### src/rtl/saradc_pkg.sv
// saradc_pkg: shared state encoding and sizing helpers for the SAR controller.
package saradc_pkg;

  typedef enum logic [2:0] {
    IDLE,
    SAMP,
    CONV,
    DONE,
    OUT
  } saradc_sar_state_t;

  // Accumulator / DOUT width: room for 2^max_osr full-scale codes.
  function automatic int saradc_acc_width(input int nbits, input int max_osr);
    return nbits + max_osr;
  endfunction

  // Oversample requests beyond what the accumulator was sized for saturate.
  function automatic int saradc_clamp_osr(input int osr, input int max_osr);
    return (osr > max_osr) ? max_osr : osr;
  endfunction

endpackage

### src/rtl/saradc_sar_reg.sv
// saradc_sar_reg: one-hot bit pointer walking MSB to LSB, recording each
// comparator decision into the RESULTP/RESULTN switch vectors.
module saradc_sar_reg #(
  parameter int NBITS = 8
) (
  input  logic             clk,
  input  logic             rst,
  input  logic             clear_i,
  input  logic             step_i,
  input  logic             cmpo_i,
  output logic [NBITS-1:0] resp_o,
  output logic [NBITS-1:0] resn_o,
  output logic             last_o
);

  logic [NBITS-1:0] ptr_q;
  logic [NBITS-1:0] resp_q;
  logic [NBITS-1:0] resn_q;

  // Clear re-arms the pointer at the MSB; each step commits one decision.
  always_ff @(posedge clk) begin
    if (rst || clear_i) begin
      ptr_q  <= {1'b1, {(NBITS-1){1'b0}}};
      resp_q <= '0;
      resn_q <= '0;
    end else if (step_i) begin
      ptr_q  <= ptr_q >> 1;
      resp_q <= resp_q | (ptr_q & {NBITS{cmpo_i}});
      resn_q <= resn_q | (ptr_q & {NBITS{~cmpo_i}});
    end
  end

  assign resp_o = resp_q;
  assign resn_o = resn_q;
  // Pointer sitting on bit 0 means the current step decides the LSB.
  assign last_o = ptr_q[0];

endmodule

### src/rtl/saradc_sar_ctrl_os.sv
// saradc_sar_ctrl_os: SAR conversion sequencer with run-time oversample and
// accumulate, single-shot or continuous bursts, and a ready/valid result port
// that flags dropped words with a one-cycle OVERRUN pulse.
module saradc_sar_ctrl_os
  import saradc_pkg::*;
#(
  parameter int NBITS         = 8,
  parameter int MAX_OSR       = 4,
  parameter int SAMPLE_CYCLES = 2,
  localparam int OW = (MAX_OSR > 0) ? $clog2(MAX_OSR + 1) : 1,
  localparam int AW = saradc_acc_width(NBITS, MAX_OSR)
) (
  input  logic             CLK,
  input  logic             RST,
  input  logic             START,
  input  logic             CONT,
  input  logic [OW-1:0]    OSR_LOG2,
  input  logic             CMPO,
  output logic             SAMPLE,
  output logic [NBITS-1:0] RESULTP,
  output logic [NBITS-1:0] RESULTN,
  output logic             VALID,
  output logic             BUSY,
  output logic [AW-1:0]    DOUT,
  output logic             DOUT_VALID,
  input  logic             DOUT_READY,
  output logic             OVERRUN
);

  localparam int CW  = MAX_OSR + 1;
  localparam int SCW = (SAMPLE_CYCLES > 1) ? $clog2(SAMPLE_CYCLES) : 1;

  saradc_sar_state_t state_q;
  logic [OW-1:0]     osr_q;
  logic [CW-1:0]     cnt_q;
  logic [SCW-1:0]    scnt_q;
  logic [AW-1:0]     acc_q;
  logic [AW-1:0]     dout_q;
  logic              sample_q;
  logic              valid_q;
  logic              busy_q;
  logic              dv_q;
  logic              ovr_q;

  logic [NBITS-1:0]  resp;
  logic [NBITS-1:0]  resn;
  logic              last_bit;

  logic [OW-1:0]     osr_in;
  logic [OW-1:0]     shamt;
  logic [CW-1:0]     cnt_d;
  logic [AW-1:0]     acc_d;
  logic [AW-1:0]     word_d;
  logic              more_d;
  logic              start_go;
  logic              restart;
  logic              enter_samp;
  logic              step;
  logic              xfer;

  assign osr_in     = OW'(saradc_clamp_osr(int'(OSR_LOG2), MAX_OSR));
  assign shamt      = OW'(MAX_OSR) - osr_q;
  assign cnt_d      = cnt_q + CW'(1);
  assign more_d     = cnt_d < (CW'(1) << osr_q);
  assign acc_d      = acc_q + AW'(resp);
  // Left-scale so every OSR setting lands on the same full-scale DOUT range.
  assign word_d     = acc_d << shamt;
  assign xfer       = dv_q & DOUT_READY;

  assign start_go   = (state_q == IDLE) && (START || CONT);
  assign restart    = start_go || ((state_q == OUT) && CONT);
  assign enter_samp = restart || ((state_q == DONE) && more_d);
  assign step       = (state_q == CONV);

  saradc_sar_reg #(
    .NBITS (NBITS)
  ) u_reg (
    .clk     (CLK),
    .rst     (RST),
    .clear_i (enter_samp),
    .step_i  (step),
    .cmpo_i  (CMPO),
    .resp_o  (resp),
    .resn_o  (resn),
    .last_o  (last_bit)
  );

  // Conversion sequencer, accumulator and output handshake register.
  always_ff @(posedge CLK) begin
    if (RST) begin
      state_q  <= IDLE;
      osr_q    <= '0;
      cnt_q    <= '0;
      scnt_q   <= '0;
      acc_q    <= '0;
      dout_q   <= '0;
      sample_q <= 1'b0;
      valid_q  <= 1'b0;
      busy_q   <= 1'b0;
      dv_q     <= 1'b0;
      ovr_q    <= 1'b0;
    end else begin
      valid_q <= 1'b0;
      ovr_q   <= 1'b0;
      // A consumed word drops valid unless a new load below overrides it.
      if (xfer) begin
        dv_q <= 1'b0;
      end
      // A new burst re-latches OSR and starts a fresh accumulation.
      if (restart) begin
        osr_q <= osr_in;
        acc_q <= '0;
        cnt_q <= '0;
      end
      if (enter_samp) begin
        state_q  <= SAMP;
        sample_q <= 1'b1;
        busy_q   <= 1'b1;
        scnt_q   <= '0;
      end
      case (state_q)
        IDLE: begin
        end
        SAMP: begin
          if (scnt_q == SCW'(SAMPLE_CYCLES - 1)) begin
            state_q  <= CONV;
            sample_q <= 1'b0;
          end else begin
            scnt_q <= scnt_q + SCW'(1);
          end
        end
        CONV: begin
          if (last_bit) begin
            state_q <= DONE;
            valid_q <= 1'b1;
          end
        end
        DONE: begin
          acc_q <= acc_d;
          cnt_q <= cnt_d;
          if (!more_d) begin
            // The result word is offered on the edge entering OUT so that
            // DOUT_VALID is already high during the OUT cycle.
            state_q <= OUT;
            busy_q  <= 1'b0;
            if (!dv_q || DOUT_READY) begin
              dout_q <= word_d;
              dv_q   <= 1'b1;
            end else begin
              ovr_q <= 1'b1;
            end
          end
        end
        OUT: begin
          if (!CONT) begin
            state_q <= IDLE;
          end
        end
        default: begin
          state_q <= IDLE;
        end
      endcase
    end
  end

  assign SAMPLE     = sample_q;
  assign RESULTP    = resp;
  assign RESULTN    = resn;
  assign VALID      = valid_q;
  assign BUSY       = busy_q;
  assign DOUT       = dout_q;
  assign DOUT_VALID = dv_q;
  assign OVERRUN    = ovr_q;

endmodule

### config.mk
export PLATFORM = ihp-sg13g2
export DESIGN_NAME = saradc_sar_ctrl_os
export DESIGN_NICKNAME = d
export VERILOG_FILES = /design/src/rtl/saradc_pkg.sv /design/src/rtl/saradc_sar_reg.sv /design/src/rtl/saradc_sar_ctrl_os.sv
export SDC_FILE = /design/constraint.sdc
export NUM_CORES = 1
export LEC_CHECK = 0
export BUFFER_PORTS_ARGS = -buffer_cell sg13g2_buf_2
export CAP_MARGIN = 25
export CORE_AREA = 18 18 164 124
export DETAILED_ROUTE_END_ITERATION = 10
export DIE_AREA = 0 0 182 142
export PLACE_DENSITY = 0.78
export SETUP_SLACK_MARGIN = 0.02
export SYNTH_ARGS = -nofsm -noshare
export SYNTH_HDL_FRONTEND = slang
export SYNTH_SLANG_ARGS = --single-unit
export TNS_END_PERCENT = 10
### constraint.sdc
create_clock -name CLK -period 1.7 [get_ports CLK]
set_clock_uncertainty 0.05 [all_clocks]
set_input_delay 0.17 -clock CLK [delete_from_list [all_inputs] [get_ports CLK]]
set_output_delay 0.17 -clock CLK [all_outputs]
set_load 0.1 [all_outputs]
Word level (Yosys, flattened, before mapping)
Cells that the tools add are included.
{"block": "word_totals", "regBits": 65, "input_bits": 9, "out_inout_bits": 33, "word_cells": 75}
{"block": "op_classes", "add_sub_neg": 4, "n_lt_le_gt_ge": 2, "eq_ne": 4, "shifts": 2, "mux": 26, "bitwise_logic": 9, "n_reduce_logical": 14}
{"operator": "two-way mux 12 bit", "n": 2}
{"operator": "two-way mux 3 bit", "n": 6}
{"operator": "AND 8 bit", "n": 2}
{"operator": "OR 8 bit", "n": 2}
{"operator": "two-way mux 1 bit", "n": 15}
{"operator": "one-hot mux 3 bit (5 select lines)", "n": 1}
{"operator": "adder 12 x 8 -> 12 bit", "n": 1}
{"operator": "left shift 12 x 3 -> 12 bit", "n": 1}
{"operator": "two-way mux 5 bit", "n": 2}
{"operator": "== test 3 x 2 -> 1 bit, second input constant", "n": 2}
{"operator": "adder 5 x 1 -> 5 bit, second input constant", "n": 1}
{"operator": "logical OR 1 bit", "n": 5}
{"operator": "less-than comparator 5 bit", "n": 1}
{"operator": "left shift 1 x 3 -> 5 bit, first input constant", "n": 1}
{"operator": "inverter 1 bit", "n": 4}
{"operator": "== test 3 x 1 -> 1 bit, second input constant", "n": 1}
{"operator": "== test 3 bit, second input constant", "n": 1}
{"operator": "greater-than comparator 3 bit, second input constant", "n": 1}
{"operator": "logical AND 1 bit", "n": 3}
{"operator": "zero test 3 bit", "n": 1}
{"operator": "AND reduction 3 bit", "n": 1}
{"operator": "OR reduction 3 bit", "n": 1}
{"operator": "subtractor 3 bit, first input constant", "n": 1}
{"operator": "nonzero test 2 bit", "n": 1}
{"operator": "other kinds (4)", "n": 4}

Longest topological paths before layout
Gate-level depths: netlist of the first run.
{"block": "depth", "ltp_word": 7, "ltp_mapped": 10, "depth_no_buf": 8}

Cells and area by module
Synthesis of the first run repeated with hierarchy kept, for this count alone.
{"block": "hier_totals", "cells_unflattened": 563, "area_unflattened_um2": 8115.0}
{"module": "saradc_sar_ctrl_os", "n_inst": 1, "cells_each": 459, "area_per_inst_um2": 6055.7, "seq_area_each_um2": 2008.5}
{"module": "saradc_sar_reg", "n_inst": 1, "cells_each": 104, "area_per_inst_um2": 2059.3, "seq_area_each_um2": 1175.7}

Worst setup path after synthesis of the first run
Ideal clock, no wire load.
{"block": "synth_path", "kind": "register to register", "start": "register u_reg.resp_q[0], in the netlist u_reg.resp_o[0]", "end": "register dout_q[9], in the netlist DOUT[9]", "t_arrival_ns": 1.824, "required_ns": 1.512, "path_slack_ns": -0.312, "path_stages_with_launch": 11, "path_buffers": 2, "synth_period_minus_slack_ns": 2.012, "cell_sequence": "dfrbpq_1 -> buf_8 -> a22oi_1 -> o21ai_1 -> a21o_1 -> buf_8 -> a21oi_2 -> or3_2 -> and2_1 -> mux4_1 -> a221oi_1"}
{"block": "synth_between", "elab_chain_cells": 2}
{"item": "start: declaration", "line": "saradc_sar_reg.sv:17", "text": "logic [NBITS-1:0] resp_q;"}
{"item": "start signal: assignment", "line": "saradc_sar_reg.sv:28", "text": "resp_q <= resp_q | (ptr_q & {NBITS{cmpo_i}});"}
{"item": "adder 12 x 8 -> 12 bit", "line": "saradc_sar_ctrl_os.sv:65", "text": "assign acc_d = acc_q + AW'(resp);"}
{"item": "left shift 12 x 3 -> 12 bit", "line": "saradc_sar_ctrl_os.sv:67", "text": "assign word_d = acc_d << shamt;"}
{"item": "end signal: assignment", "line": "saradc_sar_ctrl_os.sv:147", "text": "dout_q <= word_d;"}
{"item": "end: declaration", "line": "saradc_sar_ctrl_os.sv:38", "text": "logic [AW-1:0] dout_q;"}
No other way between the ends.
A chain may end at the register's enable or synchronous reset.

Worst setup path in the final report of the first run
{"block": "layout_path", "start": "register u_reg.resp_q[4], in the netlist u_reg.resp_o[4]", "end": "register dout_q[10], in the netlist DOUT[10]"}
Same word-level chain as after synthesis.

==> results.sh, run 1 <==
export IMPL_status="finished, violations left"
export IMPL_violations="max-fanout violations"
export IMPL_fin_ws_ns=0.0270
export IMPL_path_clk_slew_ns=0.03
export IMPL_grt_pass1_wl_um=27200
export IMPL_rsz0062_at_grt="true"
export IMPL_finalPower_mw=4.42
export IMPL_routed_wl_um=17400
export IMPL_clock_sinks=65
export IMPL_wl_metal3_um=7720
export IMPL_path_class="flop to flop"
export IMPL_startpoint_type="flop"
export IMPL_num_rows=27
export IMPL_pre_cts_slack_ns=-0.0129
export IMPL_synth_cells=564
export IMPL_period_share_pct=98.4
export IMPL_final_min_clock_period_ns=1.67
export IMPL_cts_htree_levels=4
export IMPL_final_fill_count=750
export IMPL_seq_area_frac_synth_pct=39.4
export IMPL_power_leakage_nw=365
export IMPL_synth_flop_cell="dfrbpq_1"
export IMPL_syn_area_um2=8090
export IMPL_dr_wl_metal4_um=628
export IMPL_min_path_type="primary input to flop"
export IMPL_grt_max_degree=17
export IMPL_slowest_stage="or4_1"
export IMPL_r2r_cells=9
export IMPL_root_buffer="buf_8"
export IMPL_cp_cell_sequence="nand2b_1 -> a21oi_1 -> or4_1 -> nor4_2 -> buf_2 -> xor2_1 -> a221oi_1 -> nand4_1 -> o21ai_1"
export IMPL_fin_tns_setup_ns=0
export IMPL_cts_buffer_depth=2
export IMPL_grt_pass1_vias=4354
export IMPL_irDropWorstVdd_uv=18000
export IMPL_synth_simple_gate_area_share_pct=28.1
export IMPL_hp_start="OSR_LOG2[1]"
export IMPL_min_to="osr_q[1]"
export IMPL_ys_types=36
export IMPL_cts_tree="built"
export IMPL_viasPerCell=6.05
export IMPL_p_per_area_nw_per_um2=445
export IMPL_core_area_um2=14800
export IMPL_antenna_left=0
export IMPL_drive_above_1_share_pct=15.7
export IMPL_cts_buffers=17
export IMPL_drc=0
export IMPL_r2r_end="DOUT[10]"
export IMPL_multi_input_area_um2=4310
export IMPL_slowest_delay_ns=0.22
export IMPL_area_growth_pct=22.7
export IMPL_port_buffers=41
export IMPL_area_sequential_um2=3200
export IMPL_metal2_length_um=9030
export IMPL_final_cell_mix="nor2_1 (69), a21oi_1 (69), tiehi (65)"
export IMPL_max_freq_ghz=0.598
export IMPL_slew_violations=0
export IMPL_tap_cells=0
export IMPL_hold_depth=3
export IMPL_setup_viol=0
export IMPL_synth_seq_cells=65
export IMPL_gp_congestion=0.486
export IMPL_vias=4425
export IMPL_final_net_count=728
export IMPL_die_area_um2=25800
export IMPL_synth_comb_area_leader="simple AND/OR/NAND/NOR gates"
export IMPL_r2r_start="u_reg.resp_o[4]"
export IMPL_die_height_um=142
export IMPL_tightest_slew_ns=0.408
export IMPL_drtPass1Iterations=4
export IMPL_grt_total_usage_pct=9.03
export IMPL_cp_required_ns=1.81
export IMPL_dp_cells=676
export IMPL_synth_compound_area_share_pct=19.1
export IMPL_grt_overflow=0
export IMPL_hold_viol=0
export IMPL_dp_hpwl_um=13100
export IMPL_crit_fanout=7
export IMPL_reg2reg_slack_ns=0.03
export IMPL_detail_route_iter0_violations=292
export IMPL_cap_violations=0
export IMPL_synth_xor_area_share_pct=2.87
export IMPL_antenna_found_initial=0
export IMPL_postSynthAreaPerCell_um2=14.3
export IMPL_synthMuxAreaShare_pct=2.09
export IMPL_worst_setup_path_end_kind="flop"
export IMPL_final_cells=732
export IMPL_yosys_warnings=1
export IMPL_worstSkewPairLatency_ns=0.30
export IMPL_antennaDiodeCount=0
export IMPL_die_w_um=182
export IMPL_slew_headroom_pct=83.7
export IMPL_drv_fanout=1
export IMPL_ioPinCount=42
export IMPL_start_util_pct=54.5
export IMPL_wl_per_cell_um=23.7
export IMPL_cp_arrival_ns=1.79
worst max-delay path by stage:
stage,from,endpoint,slack [ns],cells after the start
3_3_place_gp,acc_q[1],DOUT[10],0.08,8
6_report,u_reg.resp_o[4],DOUT[10],0.03,9
4_1_cts,acc_q[1],DOUT[11],0.006,9
2_1_floorplan,u_reg.resp_o[0],DOUT[9],-0.13,10
5_1_grt,u_reg.resp_o[4],DOUT[10],-0.11,9
3_5_place_dp,acc_q[1],DOUT[11],-0.01,8
timing repair:
item                       4_1_cts  5_1_grt
setup buffers                    2       19
pin swaps                        1       20
hold buffers                     1        2
hold endpoints to repair         3        2
setup endpoints to repair        4       27
resized for setup                0       33
kinds of logic (layout without fill, tap and decap cells):
group	count (synthesis)	after routing
AO/OA/AOI/OAI	152	152
XOR/XNOR	16	16
buffers and inverters	62	166
flip-flops	65	65
multiplexers	6	6
other	1	65
AND/OR/NAND/NOR	262	262
flip-flops by register name, indices dropped and copies added, names as in the netlist:
name / cells
DOUT_VALID: 1
BUSY: 1
u_reg.resp_o: 8
u_reg.resn_o: 8
scnt_q: 1
u_reg.ptr_q: 8
acc_q: 12
SAMPLE: 1
osr_q: 3
cnt_q: 5
OVERRUN: 1
DOUT: 12
state_q: 3
VALID: 1
synth_stat cells (all sizes together) (3+ instances only):
cell | number | share of area, %
mux4 | 3 | 1.4
nand3 | 22 | 2.5
and2 | 16 | 1.8
a22oi | 15 | 2.0
inv | 11 | 0.74
nor4 | 8 | 1.2
a21oi | 81 | 9.6
or2 | 12 | 1.4
xnor2 | 11 | 2.0
nand2 | 60 | 5.4
or3 | 8 | 1.3
nand4 | 8 | 1.1
o21ai | 34 | 3.8
mux2 | 3 | 0.67
nor2b | 9 | 1.0
and3 | 5 | 0.78
buf | 51 | 7.7
nand3b | 7 | 1.1
xor2 | 5 | 0.90
dfrbpq | 65 | 39
nor2 | 74 | 6.7
a21o | 10 | 1.6
nand2b | 15 | 1.7
a221oi | 12 | 2.2
nor3 | 16 | 1.8
where the power goes:
part / switching, mW / total, mW / internal [mW]
sequential: 0.0144 / 2.11 / 2.10
clock: 0.593 / 2.03 / 1.43
combinational: 0.193 / 0.285 / 0.0921
total: 0.801 / 4.42 / 3.62
critical path, delay by kind of cell (launching register included):
| family | cells | cell delay, ns |
|---|---|---|
| xor+xnor | 1 | 0.11 |
| buf+inv | 1 | 0.14 |
| simple gates | 4 | 0.64 |
| compound gates | 3 | 0.39 |
| flops | 1 | 0.21 |
layer usage:
| metal | vias to the layer above | share of wire (%) | global-route usage, % |
|---|---|---|---|
| Metal5 | - | 0 | 0 |
| Metal4 | 0 | 3.6 | 0 |
| Metal3 | 144 | 44 | 14.4 |
| Metal2 | 2017 | 52 | 22.8 |
| Metal1 | 2264 | - | - |
final cells by class:
type,instances,area share (%)
inverter,11,0.603
clock inverter,15,0.823
multi-input combinational,436,43.4
timing repair buffer,123,10.6
sequential,65,32.3
tie,65,4.75
clock buffer,17,7.55
stage by stage:
| stage | util (%) | area (um2) | hold slack [ns] |
|---|---|---|---|
| after floorplan | - | 8570 | 0.225 |
| after global routing | 66.9 | 9930 | 0.0334 |
| after CTS | 64.8 | 9620 | 0.00603 |
| after detailed placement | 59.0 | 8750 | 0.227 |
| after global placement | 59.0 | 8750 | 0.223 |
| final | 66.9 | 9930 | 0.0313 |
Power figures use the tool's default switching activity.
==> inputs of run 2 (changes only) <==
--- a/config.mk
+++ b/config.mk
@@ -10,7 +10,7 @@
 export CORE_AREA = 18 18 164 124
 export DETAILED_ROUTE_END_ITERATION = 10
 export DIE_AREA = 0 0 182 142
-export PLACE_DENSITY = 0.78
+export PLACE_DENSITY_LB_ADDON = 0.08
 export SETUP_SLACK_MARGIN = 0.02
 export SYNTH_ARGS = -nofsm -noshare
 export SYNTH_HDL_FRONTEND = slang
==> run 2 against run 1 <==
  * The flow still finishes with violations (max-fanout violations)
  * Combinational power decreased by 2%
  * Cell area decreased by 1.2%
  * Critical path depth unchanged
  * Critical path type unchanged
==> results.sh, run 2 (synthesis gave the netlist of run 1 again) <==
export IMPL_irDropWorstVdd_uv=7550
export IMPL_rsz0062_at_grt="true"
export IMPL_final_cell_mix="a21oi_1 (74), nor2_1 (70), tiehi (65)"
export IMPL_violations="max-fanout violations"
export IMPL_multi_input_area_um2=4240
export IMPL_viasPerCell=6.06
export IMPL_start_util_pct=54.5
export IMPL_cp_top_family="simple AND/OR/NAND/NOR gates"
export IMPL_cts_buffer_depth=2
export IMPL_dp_hpwl_um=12800
export IMPL_crit_top_cell="a221oi_1"
export IMPL_power_leakage_nw=363
export IMPL_status="finished, violations left"
export IMPL_grt_pass1_vias=4348
export IMPL_die_height_um=142
export IMPL_worst_path_buf_inv=1
export IMPL_final_fill_count=788
export IMPL_detail_route_iter0_violations=357
export IMPL_core_area_um2=14800
export IMPL_root_buffer="buf_8"
export IMPL_die_w_um=182
export IMPL_num_rows=27
export IMPL_final_net_count=726
export IMPL_final_min_clock_period_ns=1.64
export IMPL_ioPinCount=42
export IMPL_antenna_found_initial=0
export IMPL_seq_power_share_pct=47.7
export IMPL_area_growth_pct=21.2
export IMPL_cts_tree="built"
export IMPL_grt_pass1_wl_um=26800
export IMPL_worstSkewPairLatency_ns=0.30
export IMPL_path_class="flop to flop"
export IMPL_worst_setup_path_end_kind="flop"
export IMPL_cp_cell_sequence="buf_1 -> and2_1 -> a221oi_1 -> o21ai_1 -> nand3_1 -> or2_2 -> a221oi_1 -> and4_1 -> a21o_1"
export IMPL_drv_fanout=1
export IMPL_grt_total_usage_pct=8.96
export IMPL_startpoint_type="flop"
export IMPL_wl_metal3_um=8050
export IMPL_sw_frac_of_total_pct=18.2
export IMPL_p_per_area_nw_per_um2=451
export IMPL_crit_fanout=4
export IMPL_p_switching_mw=0.805
export IMPL_cts_htree_levels=4
export IMPL_pwr_share_clk_pct=46.0
export IMPL_pwr_share_comb_pct=6.3
export IMPL_grt_max_degree=17
export IMPL_area_sequential_um2=3200
export IMPL_clock_sinks=65
export IMPL_cp_required_ns=1.83
export IMPL_whs_ns=0.0116
export IMPL_die_area_um2=25800
export IMPL_dr_wl_metal4_um=641
export IMPL_drtPass1Iterations=5
export IMPL_grt_overflow=0
export IMPL_final_common_cell="a21oi_1"
export IMPL_internal_power_mw=3.62
export IMPL_min_path_type="primary input to flop"
export IMPL_max_freq_ghz=0.611
export IMPL_cts_buffers=17
export IMPL_antennaDiodeCount=0
export IMPL_tightest_slew_ns=0.443
export IMPL_metal2_length_um=8220
export IMPL_port_buffers=41
export IMPL_gp_congestion=0.493
export IMPL_setup_viol=0
export IMPL_slew_headroom_pct=82.3
export IMPL_routed_wl_um=16900
export IMPL_cap_violations=0
export IMPL_drive_above_1_share_pct=13.2
export IMPL_antenna_left=0
export IMPL_period_share_pct=96.2
export IMPL_vias=4427
export IMPL_slowest_delay_ns=0.20
export IMPL_slew_violations=0
export IMPL_cp_arrival_ns=1.77
export IMPL_final_core_util_pct=66.1
export IMPL_hold_viol=0
export IMPL_tap_cells=0
export IMPL_path_clk_slew_ns=0.03
export IMPL_slowest_stage="and4_1"
export IMPL_drc=0
export IMPL_dpl_cell_area_um2=8790
export IMPL_wl_per_cell_um=23.2
export IMPL_design_area_um2=9810
==> run 2: cell count changes in the layout (fill, tap and decap cells not counted), moves of 2 or more <==
cell | before | now
dfrbpq_1 | 55 | 59
and2_2 | 2 | 0
nor3_2 | 2 | 0
nor3_1 | 14 | 16
a21oi_2 | 12 | 7
dfrbpq_2 | 10 | 6
buf_8 | 3 | 1
and2_1 | 14 | 16
a21oi_1 | 69 | 74
==> run 2: worst paths after layout <==
path	start	to	slack, ns	cells after the start
max	acc_q[0]	DOUT[11]	0.06	9
min	OSR_LOG2[0]	osr_q[0]	0.01	3
max reg2reg	acc_q[0]	DOUT[11]	0.06	9
min reg2reg	u_reg.resn_o[6]	u_reg.resn_o[6]	0.23	2
==> run 2: area by class of cell <==
class	instances	area share, %
inverter	11	0.611
multi-input combinational	436	43.2
clock inverter	15	0.833
sequential	65	32.6
tie	65	4.81
timing repair buffer	121	10.3
clock buffer	17	7.64
==> run 2: what timing repair did <==
action	CTS	global route
resized for setup	0	12
hold endpoints to repair	1	1
setup endpoints to repair	0	22
setup buffers	0	13
hold buffers	2	1
==> run 2: power groups by stage <==
stage / Sequential [mW] / Clock (mW) / Combinational, mW
floorplan: 2.15 / 0 / 0.186
global placement: 2.13 / 0 / 0.262
detailed placement: 2.13 / 0 / 0.263
CTS: 2.11 / 2.08 / 0.269
global route: 2.11 / 2.15 / 0.306
finish: 2.11 / 2.04 / 0.279
==> run 2: worst reg2reg max path, stage by stage (launching register included) <==
cell and delay, ns:
dfrbpq_1 0.18, buf_1 0.12, and2_1 0.15, a221oi_1 0.12
o21ai_1 0.12, nand3_1 0.15, or2_2 0.19, a221oi_1 0.15
and4_1 0.20, a21o_1 0.10
==> run 2: per-stage QoR <==
step / instances / setup TNS, ns / worst slack [ns] / total power, mW
3_3_place_gp: 682 / 0 / 0.0685 / 2.39
4_1_cts: 716 / 0 / 0.0365 / 4.46
6_report: 730 / 0 / 0.0646 / 4.42
2_1_floorplan: 628 / -0.247 / -0.133 / 2.34
5_1_grt: 730 / -0.0210 / -0.0143 / 4.57
3_5_place_dp: 682 / 0 / 0.0665 / 2.39
==> run 2: metal layers <==
metal	track usage, %	up-vias	share of wire [%]
Metal1	-	2269	-
Metal2	21.4	2020	49
Metal3	15.1	138	48
Metal4	0.198	0	3.8
Metal5	0	-	0
==> inputs of run 3 (changes only) <==
--- a/config.mk
+++ b/config.mk
@@ -11,7 +11,9 @@
 export DETAILED_ROUTE_END_ITERATION = 10
 export DIE_AREA = 0 0 182 142
 export PLACE_DENSITY_LB_ADDON = 0.08
+export RECOVER_POWER = 100
 export SETUP_SLACK_MARGIN = 0.02
+export SLEW_MARGIN = 20
 export SYNTH_ARGS = -nofsm -noshare
 export SYNTH_HDL_FRONTEND = slang
 export SYNTH_SLANG_ARGS = --single-unit
==> run 3 against run 2 <==
  * The run still ends with max-fanout violations unresolved
  * Cell area shrank 0.70%
  * Largest power group unchanged
  * Fmax grew 0.19%
  * Hold slack gained 0.0010 ns
  * Die area is the same
  * Utilization shrank 0.46 points
  * Clock power is essentially flat
  * Sequential power is essentially flat
  * Critical endpoint unchanged
  * Power is essentially flat
  * Worst setup slack gained 0.0032 ns
  * Non-clock buffer count is the same
  * Combinational power is essentially flat
  * Via count shrank 0.25%
==> results.sh, run 3 (synthesis gave the netlist of run 1 again) <==
export IMPL_cp_cell_sequence="a22oi_1 -> nor4_1 -> or4_1 -> nor4_2 -> buf_2 -> mux2_2 -> nand4_1 -> and4_1 -> a21o_1"
export IMPL_start_util_pct=54.5
export IMPL_hp_start="OSR_LOG2[0]"
export IMPL_startpoint_type="flop"
export IMPL_antenna_found_initial=0
export IMPL_pwr_share_clk_pct=46.1
export IMPL_die_w_um=182
export IMPL_cap_violations=0
export IMPL_clock_sinks=65
export IMPL_vias=4416
export IMPL_root_buffer="buf_8"
export IMPL_num_rows=27
export IMPL_internal_power_mw=3.62
export IMPL_final_common_cell="buf_1"
export IMPL_drtPass1Iterations=5
export IMPL_slew_headroom_pct=82.9
export IMPL_routed_wl_um=16800
export IMPL_reg2reg_slack_ns=0.07
export IMPL_gp_congestion=0.493
export IMPL_violations="max-fanout violations"
export IMPL_sw_frac_of_total_pct=18.2
export IMPL_ioPinCount=42
export IMPL_core_area_um2=14800
export IMPL_tightest_slew_ns=0.430
export IMPL_worstSkewPairLatency_ns=0.30
export IMPL_antennaDiodeCount=0
export IMPL_r2r_start="acc_q[1]"
export IMPL_path_class="flop to flop"
export IMPL_min_path_type="primary input to flop"
export IMPL_slowest_delay_ns=0.23
export IMPL_design_area_um2=9740
export IMPL_drive_above_1_share_pct=8.36
export IMPL_grt_pass1_vias=4348
export IMPL_final_fill_count=802
export IMPL_cts_buffers=17
export IMPL_r2r_end="DOUT[11]"
export IMPL_crit_fanout=4
export IMPL_final_core_util_pct=65.6
export IMPL_metal2_usage_pct=21.4
export IMPL_drc=0
export IMPL_hold_depth=3
export IMPL_area_growth_pct=20.4
export IMPL_wl_per_cell_um=23.1
export IMPL_cp_required_ns=1.83
export IMPL_die_area_um2=25800
export IMPL_p_per_area_nw_per_um2=454
export IMPL_port_buffers=41
export IMPL_antenna_left=0
export IMPL_irDropWorstVdd_uv=7520
export IMPL_period_share_pct=96.0
export IMPL_path_clk_slew_ns=0.03
export IMPL_die_height_um=142
export IMPL_rsz0062_at_grt="true"
export IMPL_final_cell_mix="buf_1 (98), a21oi_1 (74), nor2_1 (70)"
export IMPL_seq_power_share_pct=47.7
export IMPL_slew_violations=0
export IMPL_cp_depth=9
export IMPL_grt_total_usage_pct=8.96
export IMPL_min_to="osr_q[0]"
export IMPL_status="finished, violations left"
export IMPL_power_leakage_nw=363
export IMPL_dpl_cell_area_um2=8790
export IMPL_setup_viol=0
export IMPL_p_switching_mw=0.806
export IMPL_drv_fanout=1
export IMPL_viasPerCell=6.05
export IMPL_cts_tree="built"
export IMPL_final_min_clock_period_ns=1.63
export IMPL_slowest_stage="or4_1"
export IMPL_grt_pass1_wl_um=26800
export IMPL_dp_hpwl_um=12800
export IMPL_hold_viol=0
export IMPL_worst_path_buf_inv=1
export IMPL_r2r_cells=9
export IMPL_tap_cells=0
export IMPL_busiest_layer="Metal2"
export IMPL_cp_top_family="simple AND/OR/NAND/NOR gates"
export IMPL_cp_arrival_ns=1.77
export IMPL_grt_overflow=0
export IMPL_final_net_count=726
export IMPL_use_metal4_pct=0.198
export IMPL_detail_route_iter0_violations=359
export IMPL_cts_htree_levels=4
export IMPL_max_freq_ghz=0.613
export IMPL_cts_buffer_depth=2
export IMPL_metal3_usage_pct=15.1
export IMPL_grt_max_degree=17
export IMPL_worst_setup_path_end_kind="flop"
export IMPL_pwr_share_comb_pct=6.2
==> run 3: layout make-up <==
type | instances | area (um2) | share of cell area, %
clock buffer | 17 | 749 | 7.70
sequential | 65 | 3200 | 32.8
tie | 65 | 472 | 4.84
clock inverter | 15 | 81.6 | 0.838
multi-input combinational | 436 | 4240 | 43.5
inverter | 11 | 59.9 | 0.615
timing repair buffer | 121 | 942 | 9.67
==> run 3: through the flow <==
step                      worst slack [ns]  std cells  TNS, ns  total power, mW  hold WS (ns)
final                               0.0678        730        0             4.42        0.0126
after global placement              0.0685        682        0             2.39         0.220
after detailed placement            0.0665        682        0             2.39         0.224
after floorplan                     -0.133        628   -0.247             2.34         0.225
after CTS                           0.0365        716        0             4.46       0.00157
after global routing               -0.0143        730  -0.0286             4.57       0.00167
==> run 3: power groups by stage <==
stage          Clock [mW]  Combinational, mW  Sequential (mW)
2_1_floorplan           0              0.186             2.15
3_3_place_gp            0              0.262             2.13
3_5_place_dp            0              0.263             2.13
4_1_cts              2.08              0.269             2.11
5_1_grt              2.15              0.304             2.11
6_report             2.04              0.276             2.11
==> run 3: routing by layer <==
metal | wire, um | share of wire, % | vias to the layer above
Metal3 | 7970 | 47 | 133
Metal5 | 3 | 0.018 | -
Metal2 | 8250 | 49 | 2009
Metal4 | 621 | 3.7 | 2
Metal1 | - | - | 2272
==> run 3: what timing repair did <==
action,CTS,global route
hold endpoints to repair,1,1
setup endpoints to repair,0,22
setup buffers,0,13
hold buffers,2,1
resized for setup,0,12
==> run 3: how the worst max path moves through the flow <==
| stage | slack (ns) | from | to |
|---|---|---|---|
| CTS | 0.04 | cnt_q[0] | DOUT[8] |
| global placement | 0.07 | cnt_q[3] | DOUT[8] |
| finish | 0.07 | acc_q[1] | DOUT[11] |
| floorplan | -0.13 | u_reg.resp_o[0] | DOUT[9] |
| global route | -0.01 | acc_q[1] | DOUT[10] |
| detailed placement | 0.07 | u_reg.resp_o[0] | DOUT[11] |
==> run 3: worst min-delay path, cell delays in order <==
cell and delay [ns]:
buf_2 0.06, nand3b_1 0.04, a21oi_1 0.05
